===== src/rtl/vector_sweep_bist_if.sv =====
// Handshake and data bundle between vector_sweep_bist and whoever drives it.
// Macro VECTOR_SWEEP_SIG_CHECK_EN adds the golden/pass signature-compare pair.
interface vector_sweep_bist_if #(
  parameter int K = 3,
  parameter int M = 1,
  parameter int S = 8
);
  logic         start;
  logic         abort;
  logic         gray;
  logic [K-1:0] vec;
  logic [M-1:0] resp;
  logic         busy;
  logic         done;
  logic [S-1:0] signature;
`ifdef VECTOR_SWEEP_SIG_CHECK_EN
  logic [S-1:0] golden;
  logic         pass;

  modport master (output start, abort, gray, resp, golden,
                  input  vec, busy, done, signature, pass);
  modport slave  (input  start, abort, gray, resp, golden,
                  output vec, busy, done, signature, pass);
`else
  modport master (output start, abort, gray, resp,
                  input  vec, busy, done, signature);
  modport slave  (input  start, abort, gray, resp,
                  output vec, busy, done, signature);
`endif
endinterface


===== src/rtl/vector_sweep_bist.sv =====
// Exhaustive K-bit vector sweep (binary or Gray order) with an S-bit MISR over the responses.
// Macro VECTOR_SWEEP_SIG_CHECK_EN adds a compare of the final signature against bus.golden.
module vector_sweep_bist #(
  parameter int           K    = 3,
  parameter int           M    = 1,
  parameter int           S    = 8,
  parameter logic [S-1:0] POLY = 'h1D,
  parameter logic [S-1:0] SEED = '0
) (
  input  logic                clk,
  input  logic                reset,
  vector_sweep_bist_if.slave  bus
);
  localparam logic [1:0] ST_IDLE = 2'd0;
  localparam logic [1:0] ST_RUN  = 2'd1;
  localparam logic [1:0] ST_DONE = 2'd2;

  logic [1:0]   state;
  logic [K-1:0] cnt;
  logic         mode;
  logic [S-1:0] sig;
  logic [S-1:0] resp_ext;
  logic [S-1:0] misr_next;

  // NOTE: every variable assigned in always_comb gets a default first, so no path can infer a latch.
  always_comb begin
    resp_ext         = '0;
    resp_ext[M-1:0]  = bus.resp;
    misr_next        = {sig[S-2:0], 1'b0} ^ (sig[S-1] ? POLY : '0) ^ resp_ext;
  end

  // NOTE: sequential state uses non-blocking assignments so all registers update from pre-edge values.
  always_ff @(posedge clk or negedge reset) begin
    if (!reset) begin
      state <= ST_IDLE;
      cnt   <= '0;
      mode  <= 1'b0;
      sig   <= SEED;
    end else begin
      case (state)
        ST_IDLE, ST_DONE: begin
          // start outranks a simultaneous abort here; abort alone does nothing outside RUN.
          if (bus.start) begin
            state <= ST_RUN;
            cnt   <= '0;
            mode  <= bus.gray;
            sig   <= SEED;
          end
        end
        ST_RUN: begin
          if (bus.abort) begin
            state <= ST_IDLE;
            cnt   <= '0;
          end else begin
            sig <= misr_next;
            // cnt parks on all-ones in DONE so vec keeps showing the last vector.
            if (cnt == '1) state <= ST_DONE;
            else           cnt   <= cnt + 1'b1;
          end
        end
        default: state <= ST_IDLE;
      endcase
    end
  end

  assign bus.vec       = mode ? (cnt ^ (cnt >> 1)) : cnt;
  assign bus.busy      = (state == ST_RUN);
  assign bus.done      = (state == ST_DONE);
  assign bus.signature = sig;

`ifdef VECTOR_SWEEP_SIG_CHECK_EN
  assign bus.pass = (state == ST_DONE) && (sig == bus.golden);
`endif
endmodule


===== src/flat_wrapper.sv =====
// flat-port wrapper written by rule: the top's interface ports become plain ports
module vector_sweep_bist_flat 
#(
  parameter int           K    = 3,
  parameter int           M    = 1,
  parameter int           S    = 8,
  parameter logic [S-1:0] POLY = 'h1D,
  parameter logic [S-1:0] SEED = '0
)
  (clk, reset, bus_start, bus_abort, bus_gray, bus_resp, bus_vec, bus_busy, bus_done, bus_signature);
  vector_sweep_bist_if #(.K(K), .M(M), .S(S)) bus_i ();
  input  logic clk;
  input  logic reset;
  input wire logic [$bits(bus_i.start)-1:0] bus_start;
  input wire logic [$bits(bus_i.abort)-1:0] bus_abort;
  input wire logic [$bits(bus_i.gray)-1:0] bus_gray;
  input wire logic [$bits(bus_i.resp)-1:0] bus_resp;
  output wire logic [$bits(bus_i.vec)-1:0] bus_vec;
  output wire logic [$bits(bus_i.busy)-1:0] bus_busy;
  output wire logic [$bits(bus_i.done)-1:0] bus_done;
  output wire logic [$bits(bus_i.signature)-1:0] bus_signature;
  assign bus_i.start = bus_start;
  assign bus_i.abort = bus_abort;
  assign bus_i.gray = bus_gray;
  assign bus_i.resp = bus_resp;
  assign bus_vec = bus_i.vec;
  assign bus_busy = bus_i.busy;
  assign bus_done = bus_i.done;
  assign bus_signature = bus_i.signature;
  vector_sweep_bist #(.K(K), .M(M), .S(S), .POLY(POLY), .SEED(SEED)) u_core (.clk(clk), .reset(reset), .bus(bus_i));
endmodule

===== config.mk =====
export PLATFORM = asap7
export DESIGN_NAME = vector_sweep_bist_flat
export DESIGN_NICKNAME = d
export VERILOG_FILES = /design/src/rtl/vector_sweep_bist_if.sv /design/src/rtl/vector_sweep_bist.sv /design/src/flat_wrapper.sv
export SDC_FILE = /design/constraint.sdc
export NUM_CORES = 1
export LEC_CHECK = 0
export BUFFER_PORTS_ARGS = -buffer_cell BUFx2_ASAP7_75t_R
export CELL_PAD_IN_SITES_DETAIL_PLACEMENT = 1
export CELL_PAD_IN_SITES_GLOBAL_PLACEMENT = 1
export CORE_MARGIN = 1
export CORE_UTILIZATION = 38
export CORNER = TC
export CTS_CLUSTER_DIAMETER = 10
export DETAILED_ROUTE_END_ITERATION = 16
export HOLD_SLACK_MARGIN = 3.0
export PLACE_DENSITY = 0.78
export SYNTH_ARGS = -nofsm -noshare
export SYNTH_HDL_FRONTEND = slang
export SYNTH_SLANG_ARGS = --single-unit

===== constraint.sdc =====
# times in ps, capacitances in fF
create_clock -name clk -period 197 [get_ports clk]
set_input_delay 9.85 -clock clk [delete_from_list [all_inputs] [get_ports clk]]
set_output_delay 9.85 -clock clk [all_outputs]
set_load 1 [all_outputs]

==> results of run 1 <==
-- registers in the layout, indices dropped and copies added (netlist names) --
signal,cells
u_core.bus.signature,8
u_core.cnt,3
u_core.mode,1
u_core.state,2
-- power groups by stage --
stage / sequential (mW) / clock (mW) / combinational (mW)
detailed placement: 0.0801 / 0 / 0.0605
floorplan: 0.0755 / 0 / 0.0502
CTS: 0.0770 / 0.0616 / 0.0740
global route: 0.0772 / 0.0640 / 0.0822
global placement: 0.0797 / 0 / 0.0593
finish: 0.0764 / 0.0608 / 0.0782
-- worst max-delay path by stage --
stage	start	to	slack [ps]	cells past startpoint
2_1_floorplan	u_core.state[0]	u_core.bus.signature[1]	-13	4
3_3_place_gp	u_core.state[0]	u_core.bus.signature[2]	-5	4
3_5_place_dp	u_core.state[0]	u_core.bus.signature[2]	-10	4
4_1_cts	u_core.state[0]	u_core.bus.signature[2]	-12	4
5_1_grt	u_core.state[0]	bus_busy	-13	4
6_report	u_core.state[0]	bus_busy	-7	4
-- final cells by class --
type | count | area [um2] | area share (%)
Clock buffer | 4 | 0.3937 | 2.426
Tap cell | 40 | 1.166 | 7.188
Inverter | 14 | 0.6415 | 3.953
Sequential cell | 14 | 5.307 | 32.70
Timing Repair Buffer | 36 | 2.945 | 18.15
Tie cell | 14 | 0.6124 | 3.774
Multi-Input combinational cell | 46 | 5.161 | 31.81
-- kinds of logic after synthesis --
| logic type | share of synthesized area (%) |
|---|---|
| AOI/OAI and AO/OA | 19.19 |
| buffers and inverters | 9.722 |
| and+or+nand+nor | 16.41 |
| DFF | 45.96 |
| other | 0.3788 |
| xor gates and xnor gates | 8.333 |
-- metrics by stage --
step	power [mW]	cells	setup TNS, ps	cell area [um2]
2_1_floorplan	0.1257	94	-126.0	12.13
3_3_place_gp	0.1389	149	-31.25	14.36
3_5_place_dp	0.1406	149	-75.22	14.36
4_1_cts	0.2125	163	-107.3	15.80
5_1_grt	0.2234	168	-127.1	16.23
6_report	0.2154	168	-41.48	16.23
-- placed cells by master (no fill, tap or decap) --
master and n:
AOI21x1_ASAP7_75t_R 2, BUFx8_ASAP7_75t_R 1, AO22x2_ASAP7_75t_R 1, AO21x1_ASAP7_75t_R 1, OR2x6_ASAP7_75t_R 1, AO33x2_ASAP7_75t_R 1
BUFx3_ASAP7_75t_R 12, XNOR2x2_ASAP7_75t_R 5, OR2x2_ASAP7_75t_R 2, NAND2x1_ASAP7_75t_R 3, DFFASRHQNx1_ASAP7_75t_R 14, INVx2_ASAP7_75t_R 2
OR3x1_ASAP7_75t_R 10, NOR2x1_ASAP7_75t_R 3, BUFx6f_ASAP7_75t_R 2, NAND2x2_ASAP7_75t_R 1, OAI21x1_ASAP7_75t_R 9, TIEHIx1_ASAP7_75t_R 14
INVx1_ASAP7_75t_R 12, BUFx2_ASAP7_75t_R 25, OA21x2_ASAP7_75t_R 4, AND2x2_ASAP7_75t_R 1, XOR2x2_ASAP7_75t_R 1, AOI22x1_ASAP7_75t_R 1
-- metal layers --
| metal | wire [um] | global-route usage [%] | share of wire [%] |
|---|---|---|---|
| M3 | 116 | 10.11 | 52 |
| M6 | 0 | 0 | 0 |
| M4 | 12 | 1.653 | 5.4 |
| M7 | 0 | 0 | 0 |
| M2 | 87 | 11.17 | 39 |
| M5 | 6 | 1.909 | 2.7 |
-- timing repair --
| action | 4_1_cts | 5_1_grt |
|---|---|---|
| setup buffers | 5 | 4 |
| endpoints found under the setup margin | 13 | 18 |
| hold buffers | 5 | 1 |
| pin swaps | 10 | 7 |
| hold endpoints to repair | 17 | 1 |
| cloned | 0 | 0 |
| gates resized for setup | 4 | 0 |
-- worst max-delay path, stage by stage (launching register included) --
cell and delay, ps:
DFFASRHQNx1_ASAP7_75t_R 69, BUFx3_ASAP7_75t_R 27, OR2x6_ASAP7_75t_R 27, INVx1_ASAP7_75t_R 9
BUFx2_ASAP7_75t_R 18
==> results.txt, run 1 <==
----------------------------------------------------
[Floorplanning]
  IO Pins ... 19
  Vertical die dimension ... 7.512 um
  Core box area ... approximately 30 um2
  Effective utilization at floorplan ... between 30% and 40%
  Standard-cell row count ... 20
  Die outline width ... between 7 and 8 um
  Area enclosed by the die boundary ... 56.43 um2

[Synth]
  Number of distinct library cell variants in the gate-level netlist after synthesis ... 20
  Number of cells produced by synthesis ... 81
  Top-area cell type share of the netlist area ... between 40% and 50%
  Count of warnings emitted by yosys ... 1
  Most frequent cells after synthesis ... DFFASRHQNx1_ASAP7_75t_R (14), INVx1_ASAP7_75t_R (14), OR3x1_ASAP7_75t_R (10), OAI21x1_ASAP7_75t_R (9)
  #FFs+latches synth ... 14
  Largest cells by area after synthesis ... DFFASRHQNx1_ASAP7_75t_R (46%), OAI21x1_ASAP7_75t_R (9.1%), OR3x1_ASAP7_75t_R (7.6%)
  Part of the Yosys area used for sequential elements ... a little under half
  Cell taking the most area after synthesis ... DFFASRHQNx1_ASAP7_75t_R
  Cell area after synthesis ... ~12 um2
  Predominant post-synthesis flop cell ... DFFASRHQNx1_ASAP7_75t_R
  Synthesized area per cell ... approximately 0.14 um2
  Synth async-reset ratio ... 100.0%

[Timing]
  Worst-Margin Slew ... 63.19 ps
  PnR worst setup slack ... -6.555 ps
  Slew Limit Headroom ... around 80%
  Clock Skew ... about 2.5 ps
  Final hold slack ... 8.153 ps
  Unrepaired setup endpoints after global routing ... true
  Tmin final ... 203.6 ps
  Final hold violations ... 0
  F_max ... a little under 5 GHz
  Number of max-slew violations in the final report ... 0
  Portion of the clock cycle consumed by the worst path in the final layout ... 103.3%
  Setup violation total in the final timing report ... 12

[Hold path]
  End point of the most critical hold path ... u_core.bus.signature[0]
  Startpoint of the tightest hold check path ... bus_resp
  Worst hold path type ... primary input to register
  Cell depth of the worst min-delay path ... 4

[Status]
  Run status ... finished with violations
  Failing checks ... negative setup slack

[Clock network]
  Cts bufs inserted ... 3
  Total clock sinks ... 14
  Clock tree from TritonCTS ... built
  H-tree levels ... 1
  Latest clock arrival within the worst-skew pair ... 42 ps
  Clock transition at the registers of the reported paths ... 28 ps
  Deepest clock path buffer count ... 2
  Clock root buffer ... BUFx2_ASAP7_75t_R

[Flow run]
  # Max-Cap Violations ... 0

[Route]
  Via count ... 850
  Average wire per cell in the routed design ... between 1 and 1.5 um
  Residual antenna-violating net count after detailed routing ... 0
  Routed Wire Length ... approximately 220 um
  Remaining DRCs ... 0
  Vias per inst ... around 5.1
  Number of DRC markers in iteration 0 ... 1
  Number of detailed-routing iterations run before antenna repair ... 2

[GRT]
  Maximum number of pins on one net before global-route repair ... 15
  Total grt overflow ... 0
  Wire length of the first global-routing pass ... between 300 and 400 um
  Vias in the first global route ... ~820
  Total routing usage reported by global routing ... ~5.1%

[Worst setup path]
  Critical path start-end classification ... register to output port
  Arrival time at the worst endpoint ... about 190 ps
  Critical path capture point type ... output port
  Startpoint kind of the worst setup timing path ... register
  Worst reg2reg path endpoint ... u_core.bus.signature[5]
  Data required time of the worst path ... ~190 ps
  Worst flop-to-flop path startpoint ... u_core.state[0]
  R2r worst-path depth ... 5
  Slack of the worst reg-to-reg path ... -5 ps
  Crit path max fanout ... 3

[Layout]
  N_diodes ... 0
  Layout net count ... roughly 140
  Count of fill cells added during filler insertion ... around 230
  Final core utilization ... a little under three fifths
  Area added between synthesis and finish ... 40.53%
  Share of post-route cells with drive strength above 1 ... a little under half

[Power]
  Worst vdd rail ir drop ... around 5500 uV
  Proportion of power drawn by combinational gates ... a little over a third
  Int Pwr ... 0.1409 mW
  Leakage Power ... between 10 and 15 nW
  Clk network pwr share ... between 20% and 30%
  Pwr dens ... between 10000 and 15000 nW/um2
  Sw Ratio ... about a third
  Total net switching power ... around 0.074 mW
  Reg power frac ... about 36%

[Placed design]
  Final Wtd Congestion ... approximately 0.47
  HPWL reported at the end of detailed placement ... ~160 um
  Buffers added on ports ... 18
  Pre-CTS WS ... -10.02 ps

----------------------------------------------------
Power figures use the tool's default switching activity.
==> run 2, diff against run 1 <==
==> constraint.sdc (replaced) <==
# times in ps, capacitances in fF
create_clock -name clk -period 165 [get_ports clk]
set_input_delay 8.25 -clock clk [delete_from_list [all_inputs] [get_ports clk]]
set_output_delay 8.25 -clock clk [all_outputs]
set_load 1 [all_outputs]
==> run 2 against run 1 <==
Compared with the run above:
- the run still ends with negative setup slack unresolved
- wire length up 26%
- design area increased by 14%
- critical path type is now register to register
- highest routed layer unchanged
- die area unchanged
- via count is 7.9% higher
- largest power group unchanged
- combinational power is 68% higher
==> results.txt, run 2 (synthesis gave the netlist of run 1 again) <==
----------------------------------------------------
[GRT]
  Total grt overflow ... 0
  Wire length of the first global-routing pass ... between 400 and 500 um
  Total routing usage reported by global routing ... 5.924%
  Maximum number of pins on one net before global-route repair ... 15
  Vias in the first global route ... approximately 930

[Floorplanning]
  Effective utilization at floorplan ... between 30% and 40%
  IO Pins ... 19
  Standard-cell row count ... 20
  Area enclosed by the die boundary ... about 56 um2
  Core box area ... just under 30 um2
  Die outline width ... 7.512 um
  Vertical die dimension ... about 7.5 um

[Power]
  Int Pwr ... approximately 0.17 mW
  Proportion of power drawn by combinational gates ... 48.7%
  Pwr dens ... roughly 15000 nW/um2
  Worst vdd rail ir drop ... slightly below 7000 uV
  Leakage Power ... 17.79 nW
  Clk network pwr share ... 18.6%
  Reg power frac ... 32.7%
  Overall power consumption ... 0.2683 mW
  Total net switching power ... 0.09641 mW
  Sw Ratio ... between 30% and 40%

[Worst setup path]
  Critical path capture point type ... register
  Startpoint of the worst setup timing path ... u_core.state[0]
  R2r worst-path depth ... 5
  Worst flop-to-flop path startpoint ... u_core.state[0]
  Startpoint kind of the worst setup timing path ... register
  CP max stage delay ... slightly below 70 ps
  Total buffers and inverters traversed by the critical path ... 1
  Worst path cell trace ... BUFx3 -> OR2x2 -> OA21x2 -> OR3x1 -> OAI21x1
  Standard cell with the maximum stage delay on the critical path ... DFFASRHQNx1_ASAP7_75t_R
  Worst setup path endpoint ... u_core.bus.signature[4]
  Slack of the worst reg-to-reg path ... -54 ps
  Critical path start-end classification ... register to register
  Crit path max fanout ... 8
  Arrival time at the worst endpoint ... 243 ps
  Worst reg2reg path endpoint ... u_core.bus.signature[4]
  Instance count on the critical path ... 5
  Top delay family on crit path ... flip-flops
  Data required time of the worst path ... 189 ps

[Flow run]
  # Max-Cap Violations ... 0

[Layout]
  Share of post-route cells with drive strength above 1 ... around 60%
  Most used cells in the layout excluding fill and tap cells ... BUFx3_ASAP7_75t_R (36), BUFx2_ASAP7_75t_R (18), DFFASRHQNx1_ASAP7_75t_R (14), TIEHIx1_ASAP7_75t_R (14), OR3x1_ASAP7_75t_R (10)
  N_diodes ... 0
  Area added between synthesis and finish ... 59.85%
  Non-filler cells in the finished layout ... 188
  Area of all placed cells without fillers ... about 18 um2
  Max FFs per register ... 8
  Layout net count ... about 160
  Most common cell after layout, fill and taps aside ... BUFx3_ASAP7_75t_R
  Count of fill cells added during filler insertion ... between 200 and 250

[Timing]
  F_max ... around 4.6 GHz
  Final hold violations ... 0
  Portion of the clock cycle consumed by the worst path in the final layout ... 132.8%
  Tmin final ... between 200 and 250 ps
  Number of max-slew violations in the final report ... 0
  Worst-Margin Slew ... between 60 and 70 ps
  Slew Limit Headroom ... approximately 80%
  Clock Skew ... about 2.8 ps
  PnR worst setup slack ... -54.18 ps
  Setup violation total in the final timing report ... 22
  Unrepaired setup endpoints after global routing ... true

[Placed design]
  Buffers added on ports ... 18
  Total instance count after detailed placement ... about 160
  HPWL reported at the end of detailed placement ... about 180 um
  Final Wtd Congestion ... ~0.46
  Placed Instance Area ... 15.16 um2

[Clock network]
  Latest clock arrival within the worst-skew pair ... 41 ps
  Deepest clock path buffer count ... 2
  H-tree levels ... 1
  Cts bufs inserted ... 3
  Total clock sinks ... 14
  Clock transition at the registers of the reported paths ... 25 ps
  Clock tree from TritonCTS ... built
  Clock root buffer ... BUFx2_ASAP7_75t_R

[Hold path]
  Worst hold path type ... primary input to register

[Status]
  Run status ... finished with violations
  Failing checks ... negative setup slack

[Route]
  Number of detailed-routing iterations run before antenna repair ... 2
  Post-route M2 wirelength ... 107 um
  Vias per inst ... between 4 and 5
  Number of DRC markers in iteration 0 ... 39
  Via count ... 917
  WL M3 ... 152 um
  Average wire per cell in the routed design ... about 1.5 um
  Remaining DRCs ... 0
  Residual antenna-violating net count after detailed routing ... 0
  Routed Wire Length ... 281 um
  Routed wire length on M4 ... 15 um

----------------------------------------------------
-- run 2: power by group through the flow --
stage                     logic [mW]  registers [mW]  clock network (mW)
final                          0.131          0.0877              0.0500
after global routing           0.137          0.0883              0.0543
after global placement        0.0829          0.0930                   0
after floorplan               0.0602          0.0902                   0
after CTS                      0.110          0.0880              0.0509
after detailed placement      0.0843          0.0937                   0
-- run 2: stage by stage --
| step | utilization, % | setup WS (ps) | hold WS (ps) | TNS [ps] |
|---|---|---|---|---|
| 6_report | 62.67 | -54.18 | 9.201 | -820.9 |
| 5_1_grt | 62.67 | -60.25 | 7.983 | -956.5 |
| 4_1_cts | 58.71 | -51.69 | 3.914 | -779.8 |
| 3_5_place_dp | 51.49 | -45.08 | 16.65 | -525.5 |
| 3_3_place_gp | 51.49 | -41.23 | 16.58 | -476.6 |
| 2_1_floorplan | - | -45.48 | -12.91 | -539.6 |
-- run 2: tightest hold or removal path, cell delays in order --
cell and delay, ps:
BUFx2_ASAP7_75t_R 14, XOR2x2_ASAP7_75t_R 21, OR3x1_ASAP7_75t_R 16, OAI21x1_ASAP7_75t_R 8
-- run 2: layer usage --
layer	part of all wire, %	vias to the layer above	track usage (%)
M4	5.3	9	2.085
M6	0	0	0
M3	54	35	11.75
M2	38	497	13.33
M5	1.8	0	1.762
M7	0	-	0
M1	-	376	-
-- run 2: area by class of cell --
cell class / instances / area (um2) / area share, %
clock buffers: 3 / 0.2187 / 1.185
inverters: 14 / 0.7582 / 4.107
multi-input cells: 46 / 5.278 / 28.59
flip-flops and latches: 14 / 5.307 / 28.75
well taps: 40 / 1.166 / 6.319
tie cells: 14 / 0.6124 / 3.318
repair buffers: 57 / 5.118 / 27.73
-- run 2: worst min-delay path by stage --
stage	startpoint	cells after the start	slack, ps	endpoint
global route	bus_resp	4	8	u_core.bus.signature[0]
global placement	reset	1	17	u_core.bus.signature[4]
finish	bus_resp	4	9	u_core.bus.signature[0]
floorplan	reset	0	-13	u_core.bus.signature[0]
detailed placement	reset	1	17	u_core.bus.signature[3]
CTS	bus_gray	3	4	u_core.mode
-- run 2: repair_timing --
action / in CTS / in global routing
setup endpoints to repair: 23 / 25
pin swaps: 11 / 11
hold endpoints to repair: 17 / 1
gates resized for setup: 19 / 8
hold buffers: 5 / 1
setup buffers: 12 / 10
==> run 3, diff against run 2 <==
--- a/config.mk
+++ b/config.mk
@@ -9,12 +9,13 @@
 export CELL_PAD_IN_SITES_DETAIL_PLACEMENT = 1
 export CELL_PAD_IN_SITES_GLOBAL_PLACEMENT = 1
 export CORE_MARGIN = 1
-export CORE_UTILIZATION = 38
+export CORE_UTILIZATION = 40
 export CORNER = TC
+export CTS_BUF_LIST = BUFx2_ASAP7_75t_R
 export CTS_CLUSTER_DIAMETER = 10
 export DETAILED_ROUTE_END_ITERATION = 16
 export HOLD_SLACK_MARGIN = 3.0
-export PLACE_DENSITY = 0.78
+export PLACE_DENSITY = 0.81
 export SYNTH_ARGS = -nofsm -noshare
 export SYNTH_HDL_FRONTEND = slang
 export SYNTH_SLANG_ARGS = --single-unit
==> run 3 against run 2 <==
Compared with the run above:
- the run still ends with negative setup slack unresolved
- via count grew 4.1%
- global-route usage grew 0.93 points
- sequential share of layout area is 0.65 points higher
- total power decreased by 0.42%
- combinational power is 5% lower
- first-iteration DRC count down 49%
- final cell count is 2.7% lower
- design area is 2.2% lower
- flip-flop and latch count unchanged
- register-to-register slack improved by 3 ps
- critical path type unchanged
- critical endpoint is now u_core.bus.signature[2]
==> results.txt, run 3 (synthesis gave the netlist of run 1 again) <==
----------------------------------------------------
[Worst setup path]
  Data required time of the worst path ... between 150 and 200 ps
  Worst reg2reg path endpoint ... u_core.bus.signature[2]
  Arrival time at the worst endpoint ... ~240 ps
  Worst setup path endpoint ... u_core.bus.signature[2]
  Crit path max fanout ... 8
  Startpoint kind of the worst setup timing path ... register
  R2r worst-path depth ... 5
  Critical path start-end classification ... register to register
  Worst flop-to-flop path startpoint ... u_core.state[0]
  Slack of the worst reg-to-reg path ... -51 ps
  Startpoint of the worst setup timing path ... u_core.state[0]
  Critical path capture point type ... register

[Layout]
  Most common cell after layout, fill and taps aside ... BUFx3_ASAP7_75t_R
  Count of fill cells added during filler insertion ... between 200 and 250
  Final core utilization ... about 66%
  Layout net count ... around 150
  Share of post-route cells with drive strength above 1 ... between 50% and 60%
  Non-filler cells in the finished layout ... 183
  Max FFs per register ... 8
  Footprint of the flip-flops and latches ... between 5 and 6 um2
  Area of the multi-input gates ... around 5.3 um2
  Most used cells in the layout excluding fill and tap cells ... BUFx3_ASAP7_75t_R (33), BUFx2_ASAP7_75t_R (18), DFFASRHQNx1_ASAP7_75t_R (14), TIEHIx1_ASAP7_75t_R (14), OR3x1_ASAP7_75t_R (10)
  N_diodes ... 0
  Area added between synthesis and finish ... 56.32%

[Floorplanning]
  Die outline width ... ~7.4 um
  Vertical die dimension ... roughly 7.4 um
  Standard-cell row count ... 19
  Area enclosed by the die boundary ... about 54 um2
  Core box area ... 27.43 um2
  IO Pins ... 19
  Effective utilization at floorplan ... between 40% and 50%

[GRT]
  Maximum number of pins on one net before global-route repair ... 15
  Vias in the first global route ... between 900 and 1000
  Total routing usage reported by global routing ... a little under 7%
  Wire length of the first global-routing pass ... 446 um
  Total grt overflow ... 0

[Clock network]
  Cts bufs inserted ... 3
  Deepest clock path buffer count ... 2
  Total clock sinks ... 14
  Clock root buffer ... BUFx2_ASAP7_75t_R
  Latest clock arrival within the worst-skew pair ... 44 ps
  Clock tree from TritonCTS ... built
  Clock transition at the registers of the reported paths ... about 27 ps
  H-tree levels ... 1

[Route]
  WL M3 ... roughly 140 um
  Number of DRC markers in iteration 0 ... 20
  Average wire per cell in the routed design ... 1.486 um
  Vias per inst ... between 5 and 6
  Via count ... around 960
  Number of detailed-routing iterations run before antenna repair ... 4
  Residual antenna-violating net count after detailed routing ... 0
  Post-route M2 wirelength ... about 95 um
  Routed Wire Length ... between 200 and 300 um
  Routed wire length on M4 ... around 26 um
  Remaining DRCs ... 0

[Timing]
  Unrepaired setup endpoints after global routing ... true
  F_max ... 4.627 GHz
  PnR worst setup slack ... -51.13 ps
  Number of max-slew violations in the final report ... 0
  Clock Skew ... approximately 3.3 ps
  Portion of the clock cycle consumed by the worst path in the final layout ... 131.0%
  Setup violation total in the final timing report ... 22
  Tmin final ... ~220 ps
  Worst-Margin Slew ... about 62 ps
  Setup TNS ... -794.4 ps
  Final hold slack ... slightly below 6 ps
  Final hold violations ... 0
  Slew Limit Headroom ... a little over 80%

[Status]
  Failing checks ... negative setup slack
  Run status ... finished with violations

[Placed design]
  Total instance count after detailed placement ... roughly 160
  HPWL reported at the end of detailed placement ... about 180 um
  Pre-CTS WS ... -47.16 ps
  Final Wtd Congestion ... 0.4732
  Buffers added on ports ... 18

[Power]
  Leakage Power ... roughly 17 nW
  Worst vdd rail ir drop ... approximately 6500 uV
  Pwr dens ... roughly 15000 nW/um2

[Flow run]
  # Max-Cap Violations ... 0

[Hold path]
  Worst hold path type ... primary input to register

----------------------------------------------------
[run 3: cell count changes in the layout (fill, tap and decap cells not counted)]
cell / change
BUFx3_ASAP7_75t_R: -3
BUFx6f_ASAP7_75t_R: -1
INVx2_ASAP7_75t_R: +1
[run 3: how the worst min path moves through the flow]
| stage | cells past startpoint | start | end |
|---|---|---|---|
| floorplan | 0 | reset | u_core.bus.signature[0] |
| global placement | 1 | reset | u_core.state[1] |
| detailed placement | 1 | reset | u_core.state[1] |
| CTS | 4 | bus_resp | u_core.bus.signature[0] |
| global route | 4 | bus_resp | u_core.bus.signature[0] |
| finish | 4 | bus_resp | u_core.bus.signature[0] |
[run 3: timing repair]
action                     4_1_cts  5_1_grt
setup buffers                   10        7
pin swaps                       12        7
setup endpoints to repair       25       27
hold endpoints to repair        17        0
resized for setup               20        3
hold buffers                     6        0
[run 3: through the flow]
| step | total power [mW] | instance area (um2) |
|---|---|---|
| 2_1_floorplan | 0.1503 | 12.15 |
| 3_3_place_gp | 0.1791 | 15.34 |
| 3_5_place_dp | 0.1814 | 15.34 |
| 4_1_cts | 0.2558 | 17.25 |
| 5_1_grt | 0.2761 | 18.05 |
| 6_report | 0.2671 | 18.05 |
[run 3: report_power, final]
group,internal [mW],leakage (nW),switching (mW)
sequential,0.0785,2.10,0.00817
clock,0.0203,0.256,0.0350
combinational,0.0693,14.6,0.0558
[run 3: layout make-up]
cell class,count,area share (%)
tie cells,14,3.393
clock buffers,3,1.212
inverters,14,4.200
flip-flops and latches,14,29.40
repair buffers,53,26.09
multi-input cells,46,29.24
clock inverters,1,0.3231
well taps,38,6.139
[run 3: critical path, cell delays in order (launching register included)]
cell and delay (ps):
DFFASRHQNx1_ASAP7_75t_R 66, BUFx3_ASAP7_75t_R 26, OR2x2_ASAP7_75t_R 24, OA21x2_ASAP7_75t_R 34
OR3x1_ASAP7_75t_R 37, OAI21x1_ASAP7_75t_R 9
[run 3: per-layer routing]
metal	track usage (%)	part of all wire (%)
M2	13.57	35
M3	14.60	52
M4	2.474	9.6
M5	2.773	3.3
M6	0	0
M7	0	0
